===== src/rtl/bus_pkg.sv =====
// Shared definitions for the bus demultiplexer: FSM encoding, slave count,
// and the default address map.
package bus_pkg;

    localparam int NSLV = 4;

    typedef enum logic [1:0] {
        IDLE = 2'd0,
        BUSY = 2'd1,
        DONE = 2'd2,
        ERR  = 2'd3
    } state_t;

    typedef logic [NSLV-1:0][31:0] addr_vec_t;

    // Default map: data RAM, LED/switch I/O, timer, UART
    localparam logic [31:0] DEF_BASE0 = 32'h0000_0000;
    localparam logic [31:0] DEF_MASK0 = 32'hFFFF_C000;
    localparam logic [31:0] DEF_BASE1 = 32'hFFFF_0000;
    localparam logic [31:0] DEF_MASK1 = 32'hFFFF_FF00;
    localparam logic [31:0] DEF_BASE2 = 32'hFFFF_0100;
    localparam logic [31:0] DEF_MASK2 = 32'hFFFF_FF00;
    localparam logic [31:0] DEF_BASE3 = 32'hFFFF_0200;
    localparam logic [31:0] DEF_MASK3 = 32'hFFFF_FF00;

endpackage


===== src/rtl/bus_demux_if.sv =====
// Master-side request/response and slave-side select/ack bundle of the demux.
// The slave modport is the demux view; master is the surrounding system.
interface bus_demux_if;
    import bus_pkg::*;

    logic                 m_req;
    logic                 m_we;
    logic [31:0]          m_addr;
    logic [31:0]          m_wdata;
    logic [3:0]           m_be;
    logic                 m_ready;
    logic                 m_err;
    logic [31:0]          m_rdata;
    logic [NSLV-1:0]      s_sel;
    logic                 s_we;
    logic [31:0]          s_addr;
    logic [31:0]          s_wdata;
    logic [3:0]           s_be;
    logic [NSLV-1:0]      s_ack;
    logic [NSLV*32-1:0]   s_rdata;

    modport slave (
        input  m_req, m_we, m_addr, m_wdata, m_be, s_ack, s_rdata,
        output m_ready, m_err, m_rdata, s_sel, s_we, s_addr, s_wdata, s_be
    );

    modport master (
        output m_req, m_we, m_addr, m_wdata, m_be, s_ack, s_rdata,
        input  m_ready, m_err, m_rdata, s_sel, s_we, s_addr, s_wdata, s_be
    );

endinterface


===== src/rtl/bus_addr_decode.sv =====
// Combinational base/mask address decoder; the lowest matching slave wins.
module bus_addr_decode
    import bus_pkg::*;
#(
    parameter addr_vec_t BASE = {DEF_BASE3, DEF_BASE2, DEF_BASE1, DEF_BASE0},
    parameter addr_vec_t MASK = {DEF_MASK3, DEF_MASK2, DEF_MASK1, DEF_MASK0}
) (
    input  logic [31:0]     addr,
    output logic [NSLV-1:0] hit,
    output logic            miss
);

    logic [NSLV-1:0] match;

    genvar k;
    generate
        for (k = 0; k < NSLV; k++) begin : g_match
            assign match[k] = (addr & MASK[k]) == BASE[k];
        end
    endgenerate

    // Isolate the lowest set bit to get a one-hot, priority-resolved hit
    assign hit  = match & (~match + NSLV'(1));
    assign miss = ~|match;

endmodule


===== src/rtl/bus_demux.sv =====
// Single-master to four-slave bus demultiplexer with one-cycle completion pulse.
// Define BUS_DEMUX_TIMEOUT_EN to abort transfers whose slave never acknowledges.
module bus_demux
    import bus_pkg::*;
#(
    parameter logic [31:0] BASE0   = DEF_BASE0,
    parameter logic [31:0] MASK0   = DEF_MASK0,
    parameter logic [31:0] BASE1   = DEF_BASE1,
    parameter logic [31:0] MASK1   = DEF_MASK1,
    parameter logic [31:0] BASE2   = DEF_BASE2,
    parameter logic [31:0] MASK2   = DEF_MASK2,
    parameter logic [31:0] BASE3   = DEF_BASE3,
    parameter logic [31:0] MASK3   = DEF_MASK3,
    parameter int          TIMEOUT = 16
) (
    input  logic      clk,
    input  logic      rst,
    bus_demux_if.slave bus
);

    state_t          state, state_nxt;
    logic [NSLV-1:0] hit;
    logic            miss;
    logic [NSLV-1:0] sel_q;
    logic            we_q;
    logic [31:0]     addr_q;
    logic [31:0]     wdata_q;
    logic [3:0]      be_q;
    logic [31:0]     rdata_q;
    logic            ack_hit;
    logic            timeout_hit;
    logic [31:0]     slv_rdata;

    bus_addr_decode #(
        .BASE({BASE3, BASE2, BASE1, BASE0}),
        .MASK({MASK3, MASK2, MASK1, MASK0})
    ) u_dec (
        .addr (bus.m_addr),
        .hit  (hit),
        .miss (miss)
    );

    // Only the selected slave's ack and data are looked at
    assign ack_hit = |(bus.s_ack & sel_q);

    always_comb begin
        slv_rdata = '0;
        for (int k = 0; k < NSLV; k++)
            if (sel_q[k]) slv_rdata = slv_rdata | bus.s_rdata[k*32 +: 32];
    end

`ifdef BUS_DEMUX_TIMEOUT_EN
    logic [15:0] to_cnt;

    assign timeout_hit = (to_cnt == 16'(TIMEOUT - 1));

    // Held at zero outside BUSY, so it starts from zero on every entry
    always_ff @(posedge clk) begin
        if (rst)                to_cnt <= '0;
        else if (state != BUSY) to_cnt <= '0;
        else if (!ack_hit)      to_cnt <= to_cnt + 16'd1;
    end
`else
    logic unused_timeout;

    assign timeout_hit    = 1'b0;
    assign unused_timeout = ^TIMEOUT;
`endif

    always_ff @(posedge clk) begin
        if (rst) state <= IDLE;
        else     state <= state_nxt;
    end

    always_comb begin
        state_nxt = state;
        case (state)
            IDLE:    if (bus.m_req) state_nxt = miss ? ERR : BUSY;
            BUSY:    if (ack_hit) state_nxt = DONE;
                     else if (timeout_hit) state_nxt = ERR;
            DONE:    state_nxt = IDLE;
            ERR:     state_nxt = IDLE;
            default: state_nxt = IDLE;
        endcase
    end

    always_ff @(posedge clk) begin
        if (rst) begin
            sel_q   <= '0;
            we_q    <= 1'b0;
            addr_q  <= '0;
            wdata_q <= '0;
            be_q    <= '0;
            rdata_q <= '0;
        end else begin
            if (state == IDLE && bus.m_req) begin
                if (miss) begin
                    rdata_q <= '0;
                end else begin
                    sel_q   <= hit;
                    we_q    <= bus.m_we;
                    addr_q  <= bus.m_addr;
                    wdata_q <= bus.m_wdata;
                    be_q    <= bus.m_be;
                end
            end
            if (state == BUSY) begin
                if (ack_hit) begin
                    sel_q   <= '0;
                    rdata_q <= slv_rdata;
                end else if (timeout_hit) begin
                    sel_q   <= '0;
                    rdata_q <= '0;
                end
            end
        end
    end

    assign bus.m_ready = (state == DONE) || (state == ERR);
    assign bus.m_err   = (state == ERR);
    assign bus.m_rdata = rdata_q;
    assign bus.s_sel   = sel_q;
    assign bus.s_we    = we_q;
    assign bus.s_addr  = addr_q;
    assign bus.s_wdata = wdata_q;
    assign bus.s_be    = be_q;

endmodule


===== src/flat_wrapper.sv =====
// flat-port wrapper written by rule: the top's interface ports become plain ports
module bus_demux_flat import bus_pkg::*;
#(
    parameter logic [31:0] BASE0   = DEF_BASE0,
    parameter logic [31:0] MASK0   = DEF_MASK0,
    parameter logic [31:0] BASE1   = DEF_BASE1,
    parameter logic [31:0] MASK1   = DEF_MASK1,
    parameter logic [31:0] BASE2   = DEF_BASE2,
    parameter logic [31:0] MASK2   = DEF_MASK2,
    parameter logic [31:0] BASE3   = DEF_BASE3,
    parameter logic [31:0] MASK3   = DEF_MASK3,
    parameter int          TIMEOUT = 16
)
  (clk, rst, bus_m_req, bus_m_we, bus_m_addr, bus_m_wdata, bus_m_be, bus_s_ack, bus_s_rdata, bus_m_ready, bus_m_err, bus_m_rdata, bus_s_sel, bus_s_we, bus_s_addr, bus_s_wdata, bus_s_be);
  bus_demux_if bus_i ();
  input  logic clk;
  input  logic rst;
  input wire logic [$bits(bus_i.m_req)-1:0] bus_m_req;
  input wire logic [$bits(bus_i.m_we)-1:0] bus_m_we;
  input wire logic [$bits(bus_i.m_addr)-1:0] bus_m_addr;
  input wire logic [$bits(bus_i.m_wdata)-1:0] bus_m_wdata;
  input wire logic [$bits(bus_i.m_be)-1:0] bus_m_be;
  input wire logic [$bits(bus_i.s_ack)-1:0] bus_s_ack;
  input wire logic [$bits(bus_i.s_rdata)-1:0] bus_s_rdata;
  output wire logic [$bits(bus_i.m_ready)-1:0] bus_m_ready;
  output wire logic [$bits(bus_i.m_err)-1:0] bus_m_err;
  output wire logic [$bits(bus_i.m_rdata)-1:0] bus_m_rdata;
  output wire logic [$bits(bus_i.s_sel)-1:0] bus_s_sel;
  output wire logic [$bits(bus_i.s_we)-1:0] bus_s_we;
  output wire logic [$bits(bus_i.s_addr)-1:0] bus_s_addr;
  output wire logic [$bits(bus_i.s_wdata)-1:0] bus_s_wdata;
  output wire logic [$bits(bus_i.s_be)-1:0] bus_s_be;
  assign bus_i.m_req = bus_m_req;
  assign bus_i.m_we = bus_m_we;
  assign bus_i.m_addr = bus_m_addr;
  assign bus_i.m_wdata = bus_m_wdata;
  assign bus_i.m_be = bus_m_be;
  assign bus_i.s_ack = bus_s_ack;
  assign bus_i.s_rdata = bus_s_rdata;
  assign bus_m_ready = bus_i.m_ready;
  assign bus_m_err = bus_i.m_err;
  assign bus_m_rdata = bus_i.m_rdata;
  assign bus_s_sel = bus_i.s_sel;
  assign bus_s_we = bus_i.s_we;
  assign bus_s_addr = bus_i.s_addr;
  assign bus_s_wdata = bus_i.s_wdata;
  assign bus_s_be = bus_i.s_be;
  bus_demux #(.BASE0(BASE0), .MASK0(MASK0), .BASE1(BASE1), .MASK1(MASK1), .BASE2(BASE2), .MASK2(MASK2), .BASE3(BASE3), .MASK3(MASK3), .TIMEOUT(TIMEOUT)) u_core (.clk(clk), .rst(rst), .bus(bus_i));
endmodule

===== config.mk =====
export PLATFORM = ihp-sg13g2
export DESIGN_NAME = bus_demux_flat
export DESIGN_NICKNAME = d
export VERILOG_FILES = /design/src/rtl/bus_pkg.sv /design/src/rtl/bus_demux_if.sv /design/src/rtl/bus_addr_decode.sv /design/src/rtl/bus_demux.sv /design/src/flat_wrapper.sv
export SDC_FILE = /design/constraint.sdc
export NUM_CORES = 1
export LEC_CHECK = 0
export BUFFER_PORTS_ARGS = -buffer_cell sg13g2_buf_2
export CAP_MARGIN = 20
export CORE_MARGIN = 17
export CORE_UTILIZATION = 45
export DETAILED_ROUTE_END_ITERATION = 8
export GPL_ROUTABILITY_DRIVEN = 0
export GPL_TIMING_DRIVEN = 0
export PLACE_DENSITY = 0.78
export SKIP_LAST_GASP = 1
export SYNTH_ARGS = -nofsm -noshare
export SYNTH_HDL_FRONTEND = slang
export SYNTH_HIERARCHICAL = 1
export SYNTH_SLANG_ARGS = --single-unit
export TNS_END_PERCENT = 20

===== constraint.sdc =====
create_clock -name clk -period 1.65 [get_ports clk]
set_input_delay 0.33 -clock clk [delete_from_list [all_inputs] [get_ports clk]]
set_output_delay 0.33 -clock clk [all_outputs]
set_load 0.02 [all_outputs]

==> impl_summary.md, run 1 <==
Drt
The average wire length per cell after detail routing is 29.2 µm. The first-iteration detailed-routing DRC count is 431. The number of search-and-repair iterations in the first detailed-routing pass is 5. The residual DRC count is 0. The routed layout has 6068 vias.

The routed via count divided by cell count is 5.63. The total length of routed wires is 31400 µm. Once detail routing completed, the nets flagged for antenna violations numbered 0.

Critical path
The capturing element type of the critical path is a flip-flop. Walking the worst path, the cells encountered are buf_8, a22oi_1, a21o_2, buf_8, buf_16, buf_2, buf_16, buf_1, nand3_1, o21ai_1. The category of the critical setup timing path is reg2reg. The library cell contributing the largest single delay on the critical path is sg13g2_dfrbpq_1. The number of buffer and inverter stages on the critical path is 6. STA puts the critical path data arrival time at 1.72 ns. The kind of cell adding the most delay to the critical path is buffers and inverters.

On the worst path, the slowest cell contributes a delay of 0.20 ns. At the worst endpoint, the required time is 1.81 ns. Along the worst path, the maximum fanout reaches 8. STA classifies the critical path startpoint as a flip-flop.

Clock tree
The number of buffers created by CTS is 17. TritonCTS built the clock tree. The clock-pin slew on the worst setup and hold paths is 0.03 ns. The longest clock path from root to sink contains 2 buffers. The later pin in the worst-skew pair is clocked with a latency of 0.30 ns.

The number of hold buffers added after CTS was 0. The root buffer cell is sg13g2_buf_8. The tree built by TritonCTS fans out to 107 sinks. The H-tree generated during clock tree synthesis spans 4 levels.

Floorplanning
The count of boundary I/O pins is 311. The overall die area is 0.0337 mm². The starting utilization of the core area is 45.9%. The number of standard-cell rows in the floorplan is 39. The die is 184 µm wide. The tap cell count is 0. In this run the standard cell core region covers 0.0219 mm².

The die height is 184 µm.

Outcome
The checks that failed: max-fanout violations. The run finished, with violations left.

Layout
In the final layout, the share of cells above drive strength 1 is 36.2%. The repair_antennas step left the layout with diodes totalling 0. Summing all non-filler instances in the final layout gives an area of 0.0149 mm². The layout-stage area growth over the synthesis result is 47.8%. At the end of the flow, the number of nets in the layout was 1278.

Cells fill 67.8% of the core in the end. Leaving out fill and tap cells, the most frequent cell in the layout is sg13g2_buf_2. In the layout the commonest cells are sg13g2_buf_2, sg13g2_nand2_1, sg13g2_dfrbpq_1, sg13g2_tiehi, sg13g2_a21oi_1.

Synth
Summing the sequential cell areas from Yosys gives 52.1% of the chip area. For this run, the leading register cell type out of synthesis is sg13g2_dfrbpq_1. The area fraction in compound gates after synthesis is 21.1%.

Synthesis produced a netlist whose cell count is 587. By area the synthesized netlist is led by sg13g2_dfrbpq_1, sg13g2_nand2_1, sg13g2_a22oi_1. The cell taking the most area after synthesis is sg13g2_dfrbpq_1. After synthesis, the share of cell area in mux cells is 0%. After Yosys synthesis, and, or, nand and nor cells account for 17.2% of the synthesized area. By area, the combinational part of the netlist is dominated by compound AO/OA/AOI/OAI gates. Counting distinct cell types in the post-synthesis netlist gives 30. The mean cell area of the mapped netlist is 17.1 µm². Summing the areas of all xor and xnor instances in the mapped netlist gives 0% of the synthesized area. Counting flops and latches in the post-synthesis netlist gives 107. The fraction of post-synthesis cell area in the top cell type by area is 52.1%.

The synthesized netlist occupies a cell area of 0.0101 mm². The number of synthesis warnings is 5.

Placed design
During placement, the flow inserted port buffers numbering 309. After legalization and detailed placement, the total HPWL measured 26500 µm. The placed instance area is 0.0140 mm².

Power and ir drop
For this design the static power due to leakage is 542 nW. VDD sags by at most 10.3 mV. The power density relative to cell area is 404 mW/mm².

Timing
Hold timing on the final database bottoms out at a slack of 0.199 ns. The upper clock frequency limit is 641 MHz. The max-slew violation total from the final report is 0. The number of setup violations in the final report is 0. The number of hold violations in the final report is 0.

Setup total negative slack on the finished layout was measured at 0 ns. At the pin with the least slew margin, the transition time is 0.257 ns. The worst slew margin relative to its limit is 89.7%.

Setup repair after global routing could not meet its margin everywhere. Between clock sinks in the finished design, the worst skew comes to 0.00389 ns. Of the available clock period, the critical path in the final layout requires 94.5%.

The number of max-fanout violations in the final report was 1. The final critical path time including I/O delays and setup is 1.56 ns.

Global route
Summed over all layers, the global routing overflow is 0. The initial antenna violation count is 0. The via count of the first global-routing pass is 6090. The first-pass GRT wire length is 45200 µm.

Global routing consumed, over all layers together, 12.1% of the routing resources. The maximum number of pins on one net before global-route repair is 17.

Worst hold path
The path class of the tightest hold or removal check is in2reg.

Flow run
The max-cap violation count is 0.
[what timing repair did]
action                                  4_1_cts  5_1_grt
resized for setup                             7       19
setup buffers                                 1        3
pin swaps                                     1        5
endpoints found under the hold margin         0        0
endpoints found under the setup margin       86       83
[through the flow]
step           worst slack (ns)  cells  total power, mW
6_report                 0.0908   1077             6.01
5_1_grt                 -0.0334   1077             6.16
2_1_floorplan             0.227    693             3.63
4_1_cts                -0.00671   1074             6.04
3_3_place_gp             -0.143   1002             3.82
3_5_place_dp             -0.622   1051             3.83
[area by class of cell]
| type | count | area, µm² |
|---|---|---|
| fillers | 1122 | 7060 |
| inverters | 2 | 10.9 |
| multi-input cells | 420 | 3860 |
| tie cells | 107 | 777 |
| plain buffers | 57 | 951 |
| clock buffers | 17 | 749 |
| repair buffers | 362 | 3250 |
| flip-flops and latches | 107 | 5240 |
| clock inverters | 5 | 27.2 |
[cells in the mapped netlist (2+ instances only)]
library cell and n:
sg13g2_nand2b_1 2, sg13g2_nand3_1 33, sg13g2_a21oi_1 75, sg13g2_buf_4 3
sg13g2_inv_1 2, sg13g2_buf_1 22, sg13g2_nor2b_1 3, sg13g2_nand4_1 4
sg13g2_or2_1 2, sg13g2_buf_2 5, sg13g2_nand2_1 149, sg13g2_nor4_2 2
sg13g2_o21ai_1 32, sg13g2_buf_8 24, sg13g2_buf_16 3, sg13g2_nor4_1 7
sg13g2_nor3_1 2, sg13g2_a21o_1 32, sg13g2_a22oi_1 66, sg13g2_dfrbpq_1 107
sg13g2_and2_1 3
[power breakdown]
group	switching, mW	internal [mW]
sequential	0.00109	3.52
combinational	0.144	0.149
clock	0.744	1.46
total	0.889	5.12
[kinds of logic after synthesis]
| kind of cell | count (synthesis) |
|---|---|
| buffers and inverters | 59 |
| other | 1 |
| AND/OR/NAND/NOR | 213 |
| flip-flops | 107 |
| AO/OA/AOI/OAI | 207 |
[state kept, by name (all words and copies together), names as in the netlist]
register / cells
u_core/bus.m_rdata: 32
u_core/bus.s_addr: 32
u_core/bus.s_wdata: 32
u_core/bus.s_be: 4
u_core/bus.s_sel: 4
u_core/state: 2
u_core/bus.s_we: 1
[path summary, 6_finish.rpt]
path                    startpoint  slack [ns]  depth (start not counted)                endpoint
max reg2reg    u_core/bus.s_sel[3]        0.09                         10  u_core/bus.m_rdata[20]
min                bus_m_wdata[27]        0.20                          3  u_core/bus.s_wdata[27]
min reg2reg  u_core/bus.m_rdata[5]        0.29                          2   u_core/bus.m_rdata[5]
max            u_core/bus.s_sel[3]        0.09                         10  u_core/bus.m_rdata[20]
[metal layers]
metal | vias to the layer above | track usage (%) | wire [µm]
Metal1 | 3040 | - | -
Metal2 | 2811 | 30.8 | 16800
Metal3 | 217 | 18.7 | 13200
Metal4 | 0 | 0.306 | 1440
Metal5 | - | 0 | 0
[worst min-delay path: stages]
cell            delay, ns
sg13g2_buf_2         0.06
sg13g2_nand2_1       0.03
sg13g2_a21oi_1       0.05
Note: power is estimated with default switching activity, not from simulation.
==> run 2, diff against run 1 <==
--- a/config.mk
+++ b/config.mk
@@ -8,7 +8,7 @@
 export BUFFER_PORTS_ARGS = -buffer_cell sg13g2_buf_2
 export CAP_MARGIN = 20
 export CORE_MARGIN = 17
-export CORE_UTILIZATION = 45
+export CORE_UTILIZATION = 43
 export DETAILED_ROUTE_END_ITERATION = 8
 export GPL_ROUTABILITY_DRIVEN = 0
 export GPL_TIMING_DRIVEN = 0
==> constraint.sdc (replaced) <==
create_clock -name clk -period 1.39 [get_ports clk]
set_input_delay 0.278 -clock clk [delete_from_list [all_inputs] [get_ports clk]]
set_output_delay 0.278 -clock clk [all_outputs]
set_load 0.02 [all_outputs]
==> impl_summary.md, run 2 (synthesis gave the netlist of run 1 again) <==
Placed design
The count of buffers from port buffering is 309 (unchanged). The instance count after placement with tap cells included is 1051 (unchanged). The placed instance area is 0.0140 mm² (unchanged). The half-perimeter wire length after detailed placement is 27000 µm (+1.7%).

Power and ir drop
The clock share of power came to 36.5% (-0.2 points). The switching share of power was 14.9% (+0.094 points). The peak supply drop is 7.47 mV (-28%). The reported net switching power is 1.07 mW (+20%). The sequential cell fraction of total power came to 58.2% (-0.3 points). The cell-internal power was 6.10 mW (+19%).

The leakage power of the design was 545 nW (+0.63%). The combinational fraction of design power was 5.3% (+0.4 points). The final total power is 7.17 mW (+19%). The power density relative to cell area came to 454 mW/mm² (+12%).

Outcome
The run finished, with violations left. The checks that failed: max-fanout violations, negative setup slack.

Global route
The total track usage is 11.9% (-0.16 points). The residual overflow from global routing came to 0 (unchanged). The initial antenna violation count is 0 (unchanged).

The maximum number of pins on one net before global-route repair was 17 (unchanged). The via count of the first global-routing pass was 6340 (+4.1%). The first-pass GRT wire length is 46400 µm (+2.8%).

Clock tree
The count of clock tree sinks is 107 (unchanged). The count of hold-fix buffers inserted at cts is 0 (unchanged). The clock-pin slew on the worst setup and hold paths came to 0.03 ns (about the same). The clock latency on the worst-skew pair is 0.30 ns (about the same). The worst-case clock buffer depth is 2 (unchanged). The total number of H-tree levels is 4 (unchanged). TritonCTS built the clock tree. The root buffer cell is sg13g2_buf_8.

The number of buffers created by CTS is 17 (unchanged).

Layout
The final cell count without fillers came to 1092 (+1.4%). Relative to the synthesized area, the layout overhead comes to 57.0%. The number of fillers in the final layout is 1082 (-3.6%).

The area of the multi-input gates is 0.00412 mm² (+6.5%). The fraction of final layout cells sized beyond drive strength 1 is 40.9% (+4.7 points). The sequential cell area was 0.00524 mm² (unchanged). Leaving out fill and tap cells, the most frequent cell in the layout is sg13g2_buf_2. The top cell types in the final layout, fill and taps aside, are sg13g2_buf_2, sg13g2_nand2_1, sg13g2_dfrbpq_1, sg13g2_tiehi, sg13g2_buf_1. The final instance area is 0.0158 mm² (+6.2%).

The final-stage net count is 1293 (+1.2%). The total inserted antenna cells is 0 (unchanged).

Critical path
The critical path required time came to 1.56 ns (-0.25 ns). The critical path startpoint is bus_m_addr[25]. The category of the critical setup timing path is in2reg. STA classifies the critical path startpoint as an input port. The worst setup path is captured at a flip-flop. The internal reg-to-reg setup slack is 0.01 ns (-0.08 ns).

The data arrival time at the worst-slack endpoint is 1.60 ns (-0.12 ns). Following the worst setup path forward leads to its endpoint at u_core/bus.s_wdata[5]. The maximum fanout encountered on the critical timing path was 8 (unchanged).

The cell depth of the worst flop-to-flop path was 10 (unchanged). The beginning of the worst register-to-register path is u_core/bus.s_sel[0]. The endpoint of the worst-slack reg-to-reg timing path is u_core/bus.m_rdata[20].

Worst hold path
In this run the most critical hold path is launched from bus_m_addr[4]. The class of the most critical hold timing path is in2reg.

Drt
The residual DRC count is 0 (unchanged). The first-iteration detailed-routing DRC count came to 457 (+6.0%). The routed via count divided by cell count was 5.65 (+0.33%).

The count of antenna-violating nets left after detailed routing is 0 (unchanged). The number of search-and-repair iterations in the first detailed-routing pass was 4 (-1). The via count is 6173 (+1.7%). The total length of routed wires came to 32600 µm (+3.7%). The average wire length per cell after detail routing is 29.8 µm (+2.3%).

Timing
The worst slew margin relative to its limit came to 89.6% (-0.20 points). The worst path uses 103% of the clock period. The final setup TNS is -0.645 ns (-0.645 ns). The number of max-fanout violations in the final report was 1 (unchanged).

For this run, the top clock speed supported by timing is 700 MHz. The max-slew violation total from the final report came to 0 (unchanged). The number of setup violations in the final report was 52 (+52). The post-layout worst setup margin came to -0.0376 ns (-0.128 ns). The final worst hold slack is 0.145 ns (-0.0547 ns). The slew at the pin with the worst max-slew slack came to 0.262 ns (+0.00496 ns). Setup repair after global routing could not meet its margin everywhere. The worst clock skew is 0.0108 ns (+0.00696 ns). The number of hold violations in the final report was 0 (unchanged).

The final critical path time including I/O delays and setup is 1.43 ns.

Floorplanning
The overall die area is 0.0350 mm² (+3.8%). The number of standard-cell rows in the floorplan is 39 (unchanged). The count of boundary I/O pins is 311 (unchanged). The core outline area is 0.0225 mm² (+2.6%).

The die height was 187 µm (+1.9%). The width of the die is 187 µm (+1.9%). The tap cell count is 0 (unchanged). The starting utilization of the core area was 44.7% (-1.2 points).

Flow run
The max-cap violation count came to 0 (unchanged).
==> run 2: layout make-up <==
type,instances,area share [%]
Inverter,2,0.0689
Multi-Input combinational cell,420,26.0
Buffer,57,6.57
Clock buffer,17,4.74
Sequential cell,107,33.2
Tie cell,107,4.91
Clock inverter,5,0.172
Timing Repair Buffer,377,24.3
==> run 2: metrics by stage <==
stage          setup WS (ns)  util (%)
6_report             -0.0376      70.2
5_1_grt               -0.128      70.2
4_1_cts             -0.00795      68.8
3_5_place_dp          -0.907      62.2
3_3_place_gp          -0.370      60.6
2_1_floorplan         0.0195         -
==> run 2: what timing repair did <==
action	4_1_cts	5_1_grt
setup buffers	17	5
cloned	0	0
pin swaps	18	22
gates resized for setup	95	38
setup endpoints to repair	98	104
==> run 2: worst min-delay path by stage <==
| stage | to | slack [ns] | cells after the start |
|---|---|---|---|
| after global placement | u_core/bus.m_rdata[16] | 0.28 | 2 |
| after detailed placement | u_core/bus.m_rdata[7] | 0.28 | 2 |
| after global routing | u_core/bus.s_wdata[1] | 0.10 | 3 |
| after CTS | u_core/bus.s_wdata[23] | 0.13 | 3 |
| final | u_core/bus.s_addr[4] | 0.14 | 3 |
| after floorplan | u_core/bus.m_rdata[3] | 0.33 | 2 |
==> run 2: layer usage <==
layer / vias to the layer above / global-route usage (%) / wire, µm
Metal3: 216 / 19.1 / 14000
Metal4: 31 / 0.167 / 1240
Metal1: 3069 / - / -
Metal2: 2857 / 29.4 / 17100
Metal5: - / 0.204 / 258
==> run 2: power groups by stage <==
stage	logic [mW]	registers (mW)	clock network (mW)
after CTS	0.358	4.17	2.65
after floorplan	0.0910	4.21	0
after global placement	0.322	4.21	0
after detailed placement	0.335	4.21	0
final	0.380	4.17	2.62
after global routing	0.412	4.17	2.76
==> run 2: critical path, cell delays in order <==
cell and delay [ns]:
sg13g2_buf_2 0.07, sg13g2_nand4_1 0.13, sg13g2_nor4_2 0.20, sg13g2_nand4_1 0.15
sg13g2_nor2b_2 0.14, sg13g2_or3_1 0.18, sg13g2_buf_8 0.09, sg13g2_buf_16 0.08
sg13g2_buf_8 0.08, sg13g2_buf_8 0.08, sg13g2_nand2_1 0.04, sg13g2_a21oi_1 0.08
==> run 3, diff against run 2 <==
--- a/config.mk
+++ b/config.mk
@@ -7,7 +7,6 @@
 export LEC_CHECK = 0
 export BUFFER_PORTS_ARGS = -buffer_cell sg13g2_buf_2
 export CAP_MARGIN = 20
-export CORE_MARGIN = 17
 export CORE_UTILIZATION = 43
 export DETAILED_ROUTE_END_ITERATION = 8
 export GPL_ROUTABILITY_DRIVEN = 0
==> impl_summary.md, run 3 (synthesis gave the netlist of run 1 again) <==
Clock tree
The count of clock tree sinks is 107 (unchanged). The clock-pin slew on the worst setup and hold paths was 0.03 ns (about the same). The clock latency on the worst-skew pair came to 0.30 ns (about the same). The number of buffers created by CTS is 17 (unchanged). Clock tree synthesis selected as its root buffer the cell sg13g2_buf_8. The total number of H-tree levels is 4 (unchanged). TritonCTS built the clock tree. The worst-case clock buffer depth is 2 (unchanged).

Layout
The commonest non-fill, non-tap cell in the layout is sg13g2_buf_2. The total inserted antenna cells was 0 (unchanged). Relative to the synthesized area, the layout overhead comes to 60.5%.

The final-stage net count is 1292 (-0.077%). The final cell utilization of the core is 70.0% (-0.22 points). The fraction of final layout cells sized beyond drive strength 1 came to 42.5% (+1.6 points). Leaving out fill and tap cells, the most frequent cells in the layout are sg13g2_buf_2, sg13g2_nand2_1, sg13g2_dfrbpq_1, sg13g2_tiehi, sg13g2_a22oi_1.

Critical path
The internal reg-to-reg setup slack is 0.07 ns (+0.06 ns). In this run the critical register-to-register path is captured at u_core/bus.m_rdata[18]. The critical path startpoint is bus_m_addr[19]. The worst setup path is captured at a flip-flop.

The data arrival time at the worst-slack endpoint is 1.64 ns (+0.04 ns). The maximum fanout encountered on the critical timing path is 8 (unchanged). The capture point of the critical path is u_core/bus.s_wdata[11]. The critical path required time is 1.56 ns (about the same).

The cell depth of the worst flop-to-flop path is 9 (-1). The worst setup path is launched from an input port. The category of the critical setup timing path is in2reg. The beginning of the worst register-to-register path is u_core/bus.s_sel[3].

Drt
The count of antenna-violating nets left after detailed routing came to 0 (unchanged). The average wire length per cell after detail routing was 30.6 µm (+2.5%). The detailed-routed wire length on Metal4 is 1220 µm (-2.0%). The residual DRC count came to 0 (unchanged). The first-iteration detailed-routing DRC count is 513 (+12%). The total routed wire length on the Metal2 layer came to 18600 µm (+9.1%). The routed via count divided by cell count came to 5.53 (-2.2%). The number of search-and-repair iterations in the first detailed-routing pass is 5 (+1). The total length of routed wires was 33300 µm (+2.4%). The via count is 6033 (-2.3%).

The wire length on Metal3 is 13500 µm (-3.6%). The highest layer used for signal routing is Metal4.

Outcome
The final reports fail on max-fanout violations, negative setup slack. The run finished, with violations left.

Timing
The upper clock frequency limit is 679 MHz (-3.1%). The number of max-fanout violations in the final report came to 1 (unchanged). The share of the clock period used by the worst path is 106% (+3.3 points). The worst clock skew is 0.0101 ns (-0.000741 ns). The final worst hold slack is 0.150 ns (+0.00500 ns). The slew at the pin with the worst max-slew slack is 0.314 ns (+0.0525 ns). Setup repair after global routing could not meet its margin everywhere. The number of hold violations in the final report was 0 (unchanged).

The final critical path time including I/O delays and setup is 1.47 ns (+0.0453 ns). The number of setup violations in the final report is 88 (+69%). The max-slew violation total from the final report came to 0 (unchanged). The worst slew margin relative to its limit came to 87.5% (-2.1 points). The post-layout worst setup margin is -0.0829 ns (-0.0453 ns).

Placed design
The count of buffers from port buffering was 309 (unchanged). The half-perimeter wire length after detailed placement came to 27100 µm (+0.42%). The post-placement setup slack is -0.819 ns (+0.0883 ns).

Floorplanning
The tap cell count is 0 (unchanged). The count of boundary I/O pins is 311 (unchanged). The number of standard-cell rows in the floorplan came to 40 (+2.6%). The overall die area is 0.0353 mm² (+1.1%). The width of the die came to 188 µm (+0.53%). The core outline area is 0.0231 mm² (+2.6%). The die height is 188 µm (+0.53%). The starting utilization of the core area is 43.6% (-1.1 points).

Power and ir drop
The leakage power of the design was 563 nW (+3.2%). The sequential cell fraction of total power is 57.7% (-0.5 points). The peak supply drop came to 8.37 mV (+12%). The combinational fraction of design power was 6.0% (+0.7 points). The reported net switching power was 1.08 mW (+1.2%). The power density relative to cell area came to 448 mW/mm² (-1.4%). The switching share of power came to 14.9% (+0.052 points). The cell-internal power came to 6.15 mW (+0.78%).

The clock share of power was 36.3% (-0.2 points).

Worst hold path
The worst hold path begins at bus_m_be[3]. The tightest min-delay check is of the in2reg type.

Global route
The first-pass GRT wire length is 47000 µm (+1.3%). The initial antenna violation count is 0 (unchanged). The residual overflow from global routing is 0 (unchanged). The total track usage came to 12.0% (+0.025 points).

The maximum number of pins on one net before global-route repair is 17 (unchanged). The via count of the first global-routing pass came to 6179 (-2.5%).

Flow run
The max-cap violation count is 0 (unchanged).
## run 3: per-stage QoR
stage | total power [mW] | std cells | TNS [ns] | area (µm²)
6_report | 7.23 | 1091 | -3.75 | 16200
5_1_grt | 7.43 | 1091 | -14.81 | 16200
4_1_cts | 7.21 | 1087 | -0.0454 | 15300
3_5_place_dp | 4.55 | 1051 | -66.98 | 14000
3_3_place_gp | 4.53 | 1002 | -28.00 | 13600
2_1_floorplan | 4.31 | 693 | 0 | 10800
## run 3: worst min path at each step
stage	endpoint	slack, ns	cells after the start
global placement	u_core/bus.m_rdata[5]	0.28	2
global route	u_core/bus.s_wdata[8]	0.13	3
detailed placement	u_core/bus.m_rdata[15]	0.28	2
finish	u_core/bus.s_be[3]	0.15	3
CTS	u_core/bus.s_wdata[29]	0.13	3
floorplan	u_core/bus.m_rdata[3]	0.33	2
## run 3: timing repair
| item | in CTS | in global routing |
|---|---|---|
| hold buffers | 0 | 0 |
| setup buffers | 16 | 7 |
| pin swaps | 20 | 36 |
| resized for setup | 81 | 85 |
| endpoints found under the setup margin | 99 | 100 |
## run 3: area by class of cell
class                      count  area [µm²]
buffer                        57        1120
clock buffer                  17         749
clock inverter                 5        27.2
fill                        1122        6920
inverter                       2        10.9
multi-input combinational    420        4170
sequential                   107        5240
tie                          107         777
timing repair buffer         376        4060
## run 3: routing by layer
layer   GRT usage [%]  up-vias
Metal1              -     3075
Metal2           31.2     2742
Metal3           18.0      216
Metal4          0.264        0
Metal5              0        -
## run 3: worst max-delay path: stages
cell and delay, ns:
sg13g2_buf_16 0.05, sg13g2_nand4_1 0.16, sg13g2_nor4_2 0.18, sg13g2_nand4_1 0.19
sg13g2_nor2b_2 0.15, sg13g2_or3_1 0.17, sg13g2_buf_8 0.09, sg13g2_buf_16 0.09
sg13g2_buf_8 0.08, sg13g2_buf_8 0.08, sg13g2_nand2_1 0.04, sg13g2_a21oi_1 0.07
## run 3: power by group through the flow
| stage | Combinational [mW] | Sequential, mW | Clock (mW) |
|---|---|---|---|
| after floorplan | 0.0910 | 4.21 | 0 |
| after global placement | 0.319 | 4.21 | 0 |
| after detailed placement | 0.334 | 4.21 | 0 |
| after CTS | 0.366 | 4.17 | 2.67 |
| after global routing | 0.468 | 4.17 | 2.79 |
| final | 0.436 | 4.17 | 2.62 |
